**config.mk**
```make
export PLATFORM = ihp-sg13g2
export DESIGN_NAME = veh_sensor_cond
export DESIGN_NICKNAME = d
export VERILOG_FILES = /design/src/rtl/veh_sensor_cond.sv
export SDC_FILE = /design/constraint.sdc
export NUM_CORES = 1
export LEC_CHECK = 0
export BUFFER_PORTS_ARGS = -buffer_cell sg13g2_buf_2
export CAP_MARGIN = 20
export CORE_MARGIN = 20
export CORE_UTILIZATION = 26
export CTS_CLUSTER_DIAMETER = 40
export DETAILED_ROUTE_END_ITERATION = 16
export REMOVE_ABC_BUFFERS = 1
export SYNTH_ARGS = -nofsm -noshare
export SYNTH_HDL_FRONTEND = slang
export SYNTH_SLANG_ARGS = --single-unit
```
**constraint.sdc**
```tcl
create_clock -name clk -period 1.17 [get_ports clk]
set_clock_uncertainty 0.05 [all_clocks]
set_input_delay 0.1755 -clock clk [delete_from_list [all_inputs] [get_ports clk]]
set_output_delay 0.1755 -clock clk [all_outputs]
set_load 0.005 [all_outputs]
```
**src/rtl/veh_sensor_cond.sv**
```systemverilog
// veh_sensor_cond: synchronise, debounce and latch vehicle-loop arrivals into a request for the light controller
// Ports:
//   clk       in  system clock
//   rst       in  active-low asynchronous reset
//   sen_raw   in  raw loop-detector input, asynchronous, may bounce
//   dn_idle   in  1 = controller in its initial state, able to accept a request
//   sen       out request to controller, 1 = vehicle waiting (decoded from state register)
//   sen_level out debounced sensor level
//   evt_cnt   out saturating count of debounced rising edges
// Optional feature: define SEN_EVT_CNT_EN to build the event counter; otherwise evt_cnt is tied to 0.
module veh_sensor_cond #(
  parameter int DEB_CYCLES = 2500000,
  parameter int DEB_W      = 22,
  parameter int CNT_W      = 8
) (
  input  logic             clk,
  input  logic             rst,
  input  logic             sen_raw,
  input  logic             dn_idle,
  output logic             sen,
  output logic             sen_level,
  output logic [CNT_W-1:0] evt_cnt
);
  typedef enum logic [1:0] {IDLE = 2'b00, PEND = 2'b01, SERVE = 2'b10} st_e;
  localparam logic [DEB_W-1:0] DEB_MAX = DEB_W'(DEB_CYCLES - 1);
  st_e              st_q, st_d;
  logic             s0_q, sync_q, lvl_q, lvl_d, lvl_dly_q, dni_q, pend_q, pend_d;
  logic [DEB_W-1:0] deb_q, deb_d;
  logic             rise, accept;
  assign rise      = lvl_q & ~lvl_dly_q;
  assign accept    = dni_q & ~dn_idle;
  assign sen       = (st_q == PEND);
  assign sen_level = lvl_q;
  // Counter runs only while the synchronised input disagrees with the level; any agreement restarts it.
  always_comb begin
    lvl_d = lvl_q;
    deb_d = '0;
    if (sync_q != lvl_q) begin
      if (deb_q == DEB_MAX) lvl_d = sync_q;
      else deb_d = deb_q + 1'b1;
    end
  end
  // pend_flag only matters while serving; it remembers an arrival seen during the controller's cycle.
  always_comb begin
    st_d   = st_q;
    pend_d = 1'b0;
    case (st_q)
      IDLE:  st_d = rise ? PEND : IDLE;
      PEND:  st_d = accept ? SERVE : PEND;
      SERVE: begin
        pend_d = (pend_q | rise) & ~dn_idle;
        st_d   = dn_idle ? ((pend_q | rise) ? PEND : IDLE) : SERVE;
      end
      default: st_d = IDLE;
    endcase
  end
  always_ff @(posedge clk or negedge rst) begin
    if (!rst) begin
      s0_q      <= 1'b0;
      sync_q    <= 1'b0;
      lvl_q     <= 1'b0;
      lvl_dly_q <= 1'b0;
      deb_q     <= '0;
      dni_q     <= 1'b1;
      pend_q    <= 1'b0;
      st_q      <= IDLE;
    end else begin
      s0_q      <= sen_raw;
      sync_q    <= s0_q;
      lvl_q     <= lvl_d;
      lvl_dly_q <= lvl_q;
      deb_q     <= deb_d;
      dni_q     <= dn_idle;
      pend_q    <= pend_d;
      st_q      <= st_d;
    end
  end
`ifdef SEN_EVT_CNT_EN
  logic [CNT_W-1:0] cnt_q, cnt_d;
  assign cnt_d   = (rise && !(&cnt_q)) ? cnt_q + 1'b1 : cnt_q;
  assign evt_cnt = cnt_q;
  always_ff @(posedge clk or negedge rst) begin
    if (!rst) cnt_q <= '0;
    else cnt_q <= cnt_d;
  end
`else
  assign evt_cnt = '0;
`endif
endmodule

```
======== Word-level counts from Yosys, hierarchy flattened ========
Cells that the tools add are included.
storage, ports and cells
  register bits after elaboration ......... 30
  input port bits ......................... 4
  output and inout port bits .............. 10
  logic and storage cells ................. 29
operators by class
  add/sub/neg operators ................... 1
  eq/ne operators ......................... 4
  multiplexer cells ....................... 8
  bitwise operators ....................... 6
  reduce and logical (&&, ||, !) cells .... 2
operators by type and width
  kind                                                              count
  22-bit two-way mux                                                2
  22-bit by 1-bit adder with 22-bit output (second input constant)  1
  22-bit == test (second input constant)                            1
  2-bit one-hot mux with 3 select lines                             1
  2-bit two-way mux                                                 2
  1-bit bitwise AND                                                 3
  1-bit two-way mux                                                 3
  2-bit by 1-bit == test with 1-bit output (second input constant)  1
  2-bit == test (second input constant)                             1
  2-bit logical NOT                                                 1
  1-bit NOT                                                         2
  2-bit AND reduction                                               1
  1-bit != test                                                     1
  1-bit bitwise OR                                                  1

======== Logic depth before layout (Yosys ltp) ========
Gate-level depths: netlist (run 1).
  depth after elaboration ................. 6
  depth in mapped cells ................... 6
  gate-level depth less buffers ........... 4

======== Worst setup path after synthesis (run 1) ========
No wires, ideal clock.
  kind .................................... register to register
  start point ............................. reg deb_q[9]
  end point ............................... reg deb_q[21]
  data arrival time ....................... 880 ps
  required time ........................... 996 ps
  slack ................................... 117 ps
  cell stages (with the launch flop) ...... 7
  buffers on the path ..................... 2
  path through ............................ dfrbpq_1 -> and4_1 -> buf_4 -> nand4_1 -> buf_2 -> or3_1 -> a21oi_1
between the ends
  cells in the longest elaborated chain, start to end .. 3
ends and longest elaborated chain
  item                                                                               RTL line  RTL
  start: declaration                                                                 28        logic [DEB_W-1:0] deb_q, deb_d;
  start signal: assignment                                                           63        deb_q <= '0;
  start signal: assignment                                                           72        deb_q <= deb_d;
  22-bit by 1-bit adder with 22-bit output / 22-bit == test (equally long branches)  40, 39
  22-bit two-way mux (*)                                                             39        if (deb_q == DEB_MAX) lvl_d = sync_q;
  22-bit two-way mux (*)                                                             38        if (sync_q != lvl_q) begin
  net deb_d[21]                                                                      28
The timed path passes the listed nets; every way through them passes the cells marked *.
A chain may end at the register's enable or synchronous reset.

======== Worst setup path after layout (run 1) ========
  start point ............................. reg deb_q[0]
  end point ............................... reg deb_q[14]
The elaborated chain is that of the path after synthesis.

==> results of run 1 <==
==> area by class of cell <==
cell class,count,area share
inverter,5,0.00897
clock inverter,2,0.00359
timing repair buffer,33,0.0885
clock buffer,9,0.0431
multi-input combinational,102,0.352
tie,8,0.0191
sequential,30,0.484
==> registers in the layout (all words and copies together) (netlist names) <==
name / count
sync_q: 1
deb_q: 22
lvl_dly_q: 1
sen_level: 1
st_q: 2
s0_q: 1
dni_q: 1
pend_q: 1
==> through the flow <==
step | power [mW] | TNS, ns
floorplan | 1.52 | -0.291
global placement | 1.56 | 0
detailed placement | 1.57 | -0.199
CTS | 2.09 | 0
global route | 2.14 | -0.0455
finish | 2.08 | 0
==> cell families (layout without fill, tap and decap cells) <==
logic type | Yosys count | after routing | synth area share
xor gates and xnor gates | 12 | 12 | 0.0637
DFF | 30 | 30 | 0.537
AOI/OAI and AO/OA | 24 | 24 | 0.0796
muxes | 1 | 1 | 0.00663
other | 1 | 8 | 0.00265
and+or+nand+nor | 65 | 65 | 0.237
buffers and inverters | 21 | 49 | 0.0736
==> power breakdown <==
group	switching, mW	internal, mW	total (mW)
registers	0.0183	1.43	1.44
logic	0.0503	0.0588	0.109
clock network	0.236	0.286	0.522
total	0.305	1.77	2.08
==> metal layers <==
metal | vias to the layer above | track usage | wire length, microns
Metal1 | 615 | - | -
Metal2 | 505 | 0.0697 | 2240
Metal3 | 15 | 0.0512 | 1820
Metal4 | 3 | 0 | 55
Metal5 | - | 0 | 7
==> timing repair <==
item / in CTS / in global routing
endpoints found under the setup margin: 8 / 7
setup buffers: 2 / 2
pin swaps: 1 / 5
hold endpoints to repair: 1 / 0
hold buffers: 1 / 0
gates resized for setup: 0 / 5
==> critical path, stage by stage (launching register included) <==
cell	delay (ns)
sg13g2_dfrbpq_1	0.18
sg13g2_and4_2	0.21
sg13g2_buf_2	0.09
sg13g2_nand4_1	0.12
sg13g2_buf_2	0.14
sg13g2_or3_1	0.15
sg13g2_a21oi_2	0.07
==> cells in the final DEF, fill, tap and decap left out <==
master	netlist	layout
sg13g2_a21oi_1	11	10
sg13g2_a21oi_2	0	1
sg13g2_and2_1	2	2
sg13g2_and3_1	1	1
sg13g2_and3_2	1	1
sg13g2_and4_1	4	3
sg13g2_and4_2	1	2
sg13g2_buf_1	9	21
sg13g2_buf_2	2	11
sg13g2_buf_4	3	9
sg13g2_dfrbpq_1	30	30
sg13g2_dlygate4sd3_1	0	1
sg13g2_inv_1	5	7
sg13g2_mux2_1	1	1
sg13g2_nand2_1	5	5
sg13g2_nand2b_1	2	2
sg13g2_nand3_1	6	6
sg13g2_nand3b_1	1	1
sg13g2_nand4_1	10	10
sg13g2_nor2_1	14	13
sg13g2_nor2_2	0	1
sg13g2_nor2b_1	6	6
sg13g2_nor3_1	2	2
sg13g2_nor4_1	1	1
sg13g2_o21ai_1	13	13
sg13g2_or3_1	9	9
sg13g2_tielo	1	8
sg13g2_xnor2_1	5	5
sg13g2_xor2_1	7	7
==> worst paths after layout <==
path,from,to,slack (ns),depth (start not counted)
min reg2reg,s0_q,sync_q,0.15,0
max,deb_q[0],deb_q[14],0.04,6
min in group asynchronous,rst,sync_q,0.15,1
min,dn_idle,st_q[1],0.04,2
max in group asynchronous,rst,deb_q[10],0.65,2
max reg2reg,deb_q[0],deb_q[14],0.04,6
==> impl_results.html, run 1 <==
<table>
<tr><th>Metric</th><th>Value</th></tr>
<tr><th colspan="2">Run status</th></tr>
<tr><td>Result of the run</td><td>complete, no violations</td></tr>
<tr><th colspan="2">CTS</th></tr>
<tr><td>Number of buffers inserted during clock tree synthesis</td><td>9</td></tr>
<tr><td>Num Clock Sinks</td><td>30</td></tr>
<tr><td>Clock insertion delay at the later pin of the skew report</td><td>0.21 ns</td></tr>
<tr><td>Library cell used as clock root buffer</td><td>sg13g2_buf_4</td></tr>
<tr><td>TritonCTS clock tree</td><td>done</td></tr>
<tr><td>Register clock-pin slew on the reported worst setup and hold paths</td><td>0.04 ns</td></tr>
<tr><td>Clock Path Buffers</td><td>2</td></tr>
<tr><td>Depth of the CTS H-tree</td><td>3</td></tr>
<tr><th colspan="2">Floorplanning</th></tr>
<tr><td>Horizontal extent of the die</td><td>143 microns</td></tr>
<tr><td>Die footprint</td><td>20300 sq um</td></tr>
<tr><td>Height of the chip</td><td>143 microns</td></tr>
<tr><td>Effective utilization at floorplan</td><td>0.272</td></tr>
<tr><td>Area of the core</td><td>10000 sq um</td></tr>
<tr><td>Number of well taps</td><td>0</td></tr>
<tr><td>Number of placed I/O pins</td><td>14</td></tr>
<tr><td># rows</td><td>26</td></tr>
<tr><th colspan="2">Logic synthesis</th></tr>
<tr><td>Top post-synthesis cells by count</td><td>sg13g2_dfrbpq_1, sg13g2_nor2_1, sg13g2_o21ai_1</td></tr>
<tr><td>Number of warnings issued by yosys</td><td>1</td></tr>
<tr><td>Dominant cell type by area after synthesis</td><td>sg13g2_dfrbpq_1</td></tr>
<tr><td>Post-synth design cell area</td><td>2740 sq um</td></tr>
<tr><td>Proportion of netlist area held by the largest area contributor</td><td>0.537</td></tr>
<tr><td>Main flop type after synthesis</td><td>sg13g2_dfrbpq_1</td></tr>
<tr><td>Library cell with the highest instance count after synthesis</td><td>sg13g2_dfrbpq_1</td></tr>
<tr><td>Count of distinct cell types in the synthesized netlist</td><td>27</td></tr>
<tr><td>Synthesis-stage register bit count</td><td>30</td></tr>
<tr><td>Leading cell types by total area after synthesis</td><td>sg13g2_dfrbpq_1, sg13g2_o21ai_1, sg13g2_or3_1</td></tr>
<tr><td>Mean post-synth cell area</td><td>17.8 sq um</td></tr>
<tr><td>Sequential element share of the synthesized area</td><td>0.537</td></tr>
<tr><td>Cells after synthesis</td><td>154</td></tr>
<tr><th colspan="2">Global routing</th></tr>
<tr><td>Largest net degree at the start of global routing</td><td>9</td></tr>
<tr><td>Antenna violations before repair</td><td>0</td></tr>
<tr><td>Wire length of the first global-routing pass</td><td>6670 microns</td></tr>
<tr><td>Total track usage</td><td>0.0297</td></tr>
<tr><td>Vias in the first global route</td><td>1140</td></tr>
<tr><td>Overall overflow remaining after global route</td><td>0</td></tr>
<tr><th colspan="2">Finish</th></tr>
<tr><td>Number of standard cells in the layout, taps in and fillers out</td><td>189</td></tr>
<tr><td>Post-synthesis to final-layout area growth</td><td>10.9%</td></tr>
<tr><td>Fraction of layout instances using a drive strength above 1</td><td>0.132</td></tr>
<tr><td>Antenna diodes</td><td>0</td></tr>
<tr><td>Storage element area</td><td>1470 sq um</td></tr>
<tr><td>Total number of nets in the final design</td><td>193</td></tr>
<tr><td>Area of the multi-input gates</td><td>1070 sq um</td></tr>
<tr><td>Fill count</td><td>664</td></tr>
<tr><td>Utilization after layout</td><td>0.302</td></tr>
<tr><td>Final Instance Area</td><td>3030 sq um</td></tr>
<tr><th colspan="2">Placed design</th></tr>
<tr><td>Buffers added on ports</td><td>5</td></tr>
<tr><td>Area after DPL</td><td>2840 sq um</td></tr>
<tr><td>Final HPWL from detailed placement</td><td>3110 microns</td></tr>
<tr><td>Setup Slack @ Placement</td><td>-0.0396 ns</td></tr>
<tr><td>GPL Wtd Cong</td><td>0.478</td></tr>
<tr><td>Instance count after placement with tap cells included</td><td>174</td></tr>
<tr><th colspan="2">Setup path</th></tr>
<tr><td>Critical path capture point type</td><td>flop</td></tr>
<tr><td>Start-to-end type of the worst setup path</td><td>flop to flop</td></tr>
<tr><td>Data arrival, critical path</td><td>1.17 ns</td></tr>
<tr><td>Critical Path RT</td><td>1.21 ns</td></tr>
<tr><td>Largest fanout of any net on the critical path</td><td>7</td></tr>
<tr><td>Crit start category</td><td>flop</td></tr>
<tr><th colspan="2">Timing</th></tr>
<tr><td>Worst rel slew slack</td><td>0.922</td></tr>
<tr><td>Worst Hold Margin</td><td>0.0436 ns</td></tr>
<tr><td>Total count of hold-check failures in the final report</td><td>0</td></tr>
<tr><td>Min setup slack post-route</td><td>0.0417 ns</td></tr>
<tr><td>Pins over their fanout limit</td><td>0</td></tr>
<tr><td>Peak clock frequency supported by timing</td><td>0.886 GHz</td></tr>
<tr><td>Slew Limit Fails</td><td>0</td></tr>
<tr><td>Endpoints failing setup</td><td>0</td></tr>
<tr><td>Post-layout min period</td><td>1.13 ns</td></tr>
<tr><td>Actual slew at the worst max-slew pin</td><td>0.195 ns</td></tr>
<tr><td>Fraction of the cycle the final worst path needs</td><td>0.964</td></tr>
<tr><td>Unrepaired setup endpoints after global routing</td><td>yes</td></tr>
<tr><th colspan="2">Drt</th></tr>
<tr><td>Router iterations before antenna repair</td><td>4</td></tr>
<tr><td>Post-detailed-route via-to-cell ratio</td><td>6.02</td></tr>
<tr><td>Vias</td><td>1138</td></tr>
<tr><td>Residual DRC count</td><td>0</td></tr>
<tr><td>Initial drt markers</td><td>53</td></tr>
<tr><td>Post-route ant nets</td><td>0</td></tr>
<tr><td>Final wirelength</td><td>4120 microns</td></tr>
<tr><td>Mean routed wirelength per cell</td><td>21.8 microns</td></tr>
<tr><th colspan="2">Run</th></tr>
<tr><td>Number of max-cap violations</td><td>0</td></tr>
<tr><th colspan="2">Hold path</th></tr>
<tr><td>Worst hold-check path type</td><td>input pin to flop</td></tr>
<tr><th colspan="2">Power</th></tr>
<tr><td>Peak supply drop</td><td>4250 uV</td></tr>
<tr><td>Leakage</td><td>449 nW</td></tr>
<tr><td>Total power divided by cell area</td><td>684 nW/um^2</td></tr>
</table>
(Power assumes the default switching activity.)
==> run 2, diff against run 1 <==
- CORE_UTILIZATION: 26 -> 45
- CTS_BUF_LIST: not set -> sg13g2_buf_8 sg13g2_buf_16
- MAX_ROUTING_LAYER: not set -> Metal4
==> run 2 against run 1 <==
Combinational power hardly changed. Register-to-register slack better by 0.02 ns. Design area is 1.6% higher. Non-clock buffer count is 5 lower. Cell count shrank 2.6%. Fmax is 1.8% higher. Count of clock-buffer cells in the layout unchanged. Via count shrank 0.26%. Sequential share of layout area down 0.56 points. Utilization is 25 points higher. Critical path depth decreased by 1. Critical endpoint is now deb_q[20]. Die area is 32% lower. Highest routed layer is now Metal4.
==> impl_results.html, run 2 (synthesis gave the netlist of run 1 again) <==
<table>
<tr><th>Metric</th><th>Value</th></tr>
<tr><th colspan="2">Finish</th></tr>
<tr><td>Registers with the most flip-flops</td><td>deb_q: 22 flops, st_q: 2 flops</td></tr>
<tr><td>Fraction of layout instances using a drive strength above 1</td><td>0.141</td></tr>
<tr><td>Flip-flop count of the largest register after layout</td><td>22</td></tr>
<tr><td>Antenna diodes</td><td>0</td></tr>
<tr><td>Top library cells by usage in the layout, fill and taps aside</td><td>sg13g2_dfrbpq_1, sg13g2_buf_1, sg13g2_nor2_1</td></tr>
<tr><td>Post-synthesis to final-layout area growth</td><td>12.6%</td></tr>
<tr><td>Largest reg by FF count</td><td>deb_q</td></tr>
<tr><td>Total number of nets in the final design</td><td>188</td></tr>
<tr><td>Number of standard cells in the layout, taps in and fillers out</td><td>184</td></tr>
<tr><td>Final Instance Area</td><td>3080 sq um</td></tr>
<tr><td>Commonest non-fill, non-tap cell in the layout</td><td>sg13g2_dfrbpq_1</td></tr>
<tr><th colspan="2">Setup path</th></tr>
<tr><td>Reg2reg start</td><td>deb_q[7]</td></tr>
<tr><td>Worst reg2reg endpoint</td><td>deb_q[20]</td></tr>
<tr><td>Reg2reg setup slack</td><td>0.06 ns</td></tr>
<tr><td>Critical Path RT</td><td>1.16 ns</td></tr>
<tr><td>Critical path capture point type</td><td>flop</td></tr>
<tr><td>Worst R2R Path Depth</td><td>5</td></tr>
<tr><td>Start-to-end type of the worst setup path</td><td>flop to flop</td></tr>
<tr><td>Crit start category</td><td>flop</td></tr>
<tr><td>Largest fanout of any net on the critical path</td><td>8</td></tr>
<tr><td>Data arrival, critical path</td><td>1.10 ns</td></tr>
<tr><th colspan="2">Global routing</th></tr>
<tr><td>Largest net degree at the start of global routing</td><td>9</td></tr>
<tr><td>Vias in the first global route</td><td>1148</td></tr>
<tr><td>Antenna violations before repair</td><td>0</td></tr>
<tr><td>Total track usage</td><td>0.0643</td></tr>
<tr><td>Overall overflow remaining after global route</td><td>0</td></tr>
<tr><td>Wire length of the first global-routing pass</td><td>6880 microns</td></tr>
<tr><th colspan="2">Hold path</th></tr>
<tr><td>Hold path startpoint</td><td>sen_raw</td></tr>
<tr><td>Hold Path End</td><td>s0_q</td></tr>
<tr><td>Worst hold path cell count</td><td>1</td></tr>
<tr><td>Worst hold-check path type</td><td>input pin to flop</td></tr>
<tr><th colspan="2">CTS</th></tr>
<tr><td>TritonCTS clock tree</td><td>done</td></tr>
<tr><td>Number of buffers inserted during clock tree synthesis</td><td>9</td></tr>
<tr><td>Depth of the CTS H-tree</td><td>3</td></tr>
<tr><td>Library cell used as clock root buffer</td><td>sg13g2_buf_8</td></tr>
<tr><td>Register clock-pin slew on the reported worst setup and hold paths</td><td>0.02 ns</td></tr>
<tr><td>Clock Path Buffers</td><td>2</td></tr>
<tr><td>Num Clock Sinks</td><td>30</td></tr>
<tr><td>Clock insertion delay at the later pin of the skew report</td><td>0.17 ns</td></tr>
<tr><th colspan="2">Power</th></tr>
<tr><td>Leakage</td><td>171 nW</td></tr>
<tr><td>Total power divided by cell area</td><td>785 nW/um^2</td></tr>
<tr><td>Peak supply drop</td><td>3900 uV</td></tr>
<tr><td>Overall power</td><td>2.42 mW</td></tr>
<tr><th colspan="2">Run</th></tr>
<tr><td>Number of max-cap violations</td><td>0</td></tr>
<tr><th colspan="2">Drt</th></tr>
<tr><td>Router iterations before antenna repair</td><td>4</td></tr>
<tr><td>Residual DRC count</td><td>0</td></tr>
<tr><td>Vias</td><td>1135</td></tr>
<tr><td>Final wirelength</td><td>4300 microns</td></tr>
<tr><td>Mean routed wirelength per cell</td><td>23.4 microns</td></tr>
<tr><td>Initial drt markers</td><td>68</td></tr>
<tr><td>Post-route ant nets</td><td>0</td></tr>
<tr><td>Post-detailed-route via-to-cell ratio</td><td>6.17</td></tr>
<tr><th colspan="2">Timing</th></tr>
<tr><td>Fraction of the cycle the final worst path needs</td><td>0.947</td></tr>
<tr><td>Slew Limit Fails</td><td>0</td></tr>
<tr><td>Post-layout min period</td><td>1.11 ns</td></tr>
<tr><td>Setup total negative slack</td><td>0 ns</td></tr>
<tr><td>Endpoints failing setup</td><td>0</td></tr>
<tr><td>Total count of hold-check failures in the final report</td><td>0</td></tr>
<tr><td>Unrepaired setup endpoints after global routing</td><td>no</td></tr>
<tr><td>Pins over their fanout limit</td><td>0</td></tr>
<tr><td>Actual slew at the worst max-slew pin</td><td>0.224 ns</td></tr>
<tr><td>Peak clock frequency supported by timing</td><td>0.903 GHz</td></tr>
<tr><td>Worst rel slew slack</td><td>0.911</td></tr>
<tr><th colspan="2">Floorplanning</th></tr>
<tr><td>Number of well taps</td><td>0</td></tr>
<tr><td># rows</td><td>19</td></tr>
<tr><td>Area of the core</td><td>5580 sq um</td></tr>
<tr><td>Height of the chip</td><td>118 microns</td></tr>
<tr><td>Die footprint</td><td>13900 sq um</td></tr>
<tr><td>Number of placed I/O pins</td><td>14</td></tr>
<tr><td>Horizontal extent of the die</td><td>118 microns</td></tr>
<tr><td>Effective utilization at floorplan</td><td>0.490</td></tr>
<tr><th colspan="2">Placed design</th></tr>
<tr><td>Instance count after placement with tap cells included</td><td>171</td></tr>
<tr><td>Final HPWL from detailed placement</td><td>3180 microns</td></tr>
<tr><td>Area after DPL</td><td>2820 sq um</td></tr>
<tr><td>GPL Wtd Cong</td><td>0.630</td></tr>
<tr><td>Buffers added on ports</td><td>5</td></tr>
<tr><th colspan="2">Run status</th></tr>
<tr><td>Result of the run</td><td>complete, no violations</td></tr>
</table>
run 2: repair_timing:
item,CTS,global route
endpoints found under the setup margin,0,12
gates resized for setup,0,6
setup buffers,0,2
hold buffers,0,0
run 2: metal layers:
metal,wire length [microns],up-vias,track usage
Metal1,-,606,-
Metal2,2350,517,0.117
Metal3,1890,12,0.0729
Metal4,62,0,0
Metal5,0,-,-
run 2: final cells by class:
| cell class | count | area, sq um |
|---|---|---|
| clock buffer | 9 | 212 |
| clock inverter | 2 | 10.9 |
| fill | 310 | 2500 |
| inverter | 5 | 27.2 |
| multi-input combinational | 102 | 1070 |
| sequential | 30 | 1480 |
| tie | 8 | 58.1 |
| timing repair buffer | 28 | 227 |
run 2: worst max-delay path by stage:
stage	startpoint	to	cells past startpoint
global route	deb_q[7]	deb_q[18]	5
floorplan	deb_q[1]	deb_q[11]	4
finish	deb_q[7]	deb_q[20]	5
global placement	deb_q[1]	deb_q[19]	5
CTS	deb_q[1]	deb_q[17]	5
detailed placement	deb_q[1]	deb_q[17]	5
run 2: metrics by stage:
stage	util	worst slack, ns	hold slack (ns)
after CTS	0.545	0.00216	0.0397
after global routing	0.552	0.00163	0.0275
after global placement	0.504	0.0715	0.137
after detailed placement	0.505	0.0392	0.138
final	0.552	0.0622	0.0463
after floorplan	-	-0.0512	0.134
run 2: power by group:
group          switching, mW  total [mW]  internal [mW]
Combinational         0.0533       0.110         0.0566
Sequential            0.0214        1.45           1.43
Clock                  0.288       0.855          0.567
run 2: worst max-delay path: stages, from the launching register on:
cell and delay, ns:
sg13g2_dfrbpq_1 0.21, sg13g2_and4_2 0.22, sg13g2_nand3_1 0.11, sg13g2_buf_2 0.15, sg13g2_or3_1 0.17, sg13g2_a21oi_1 0.07
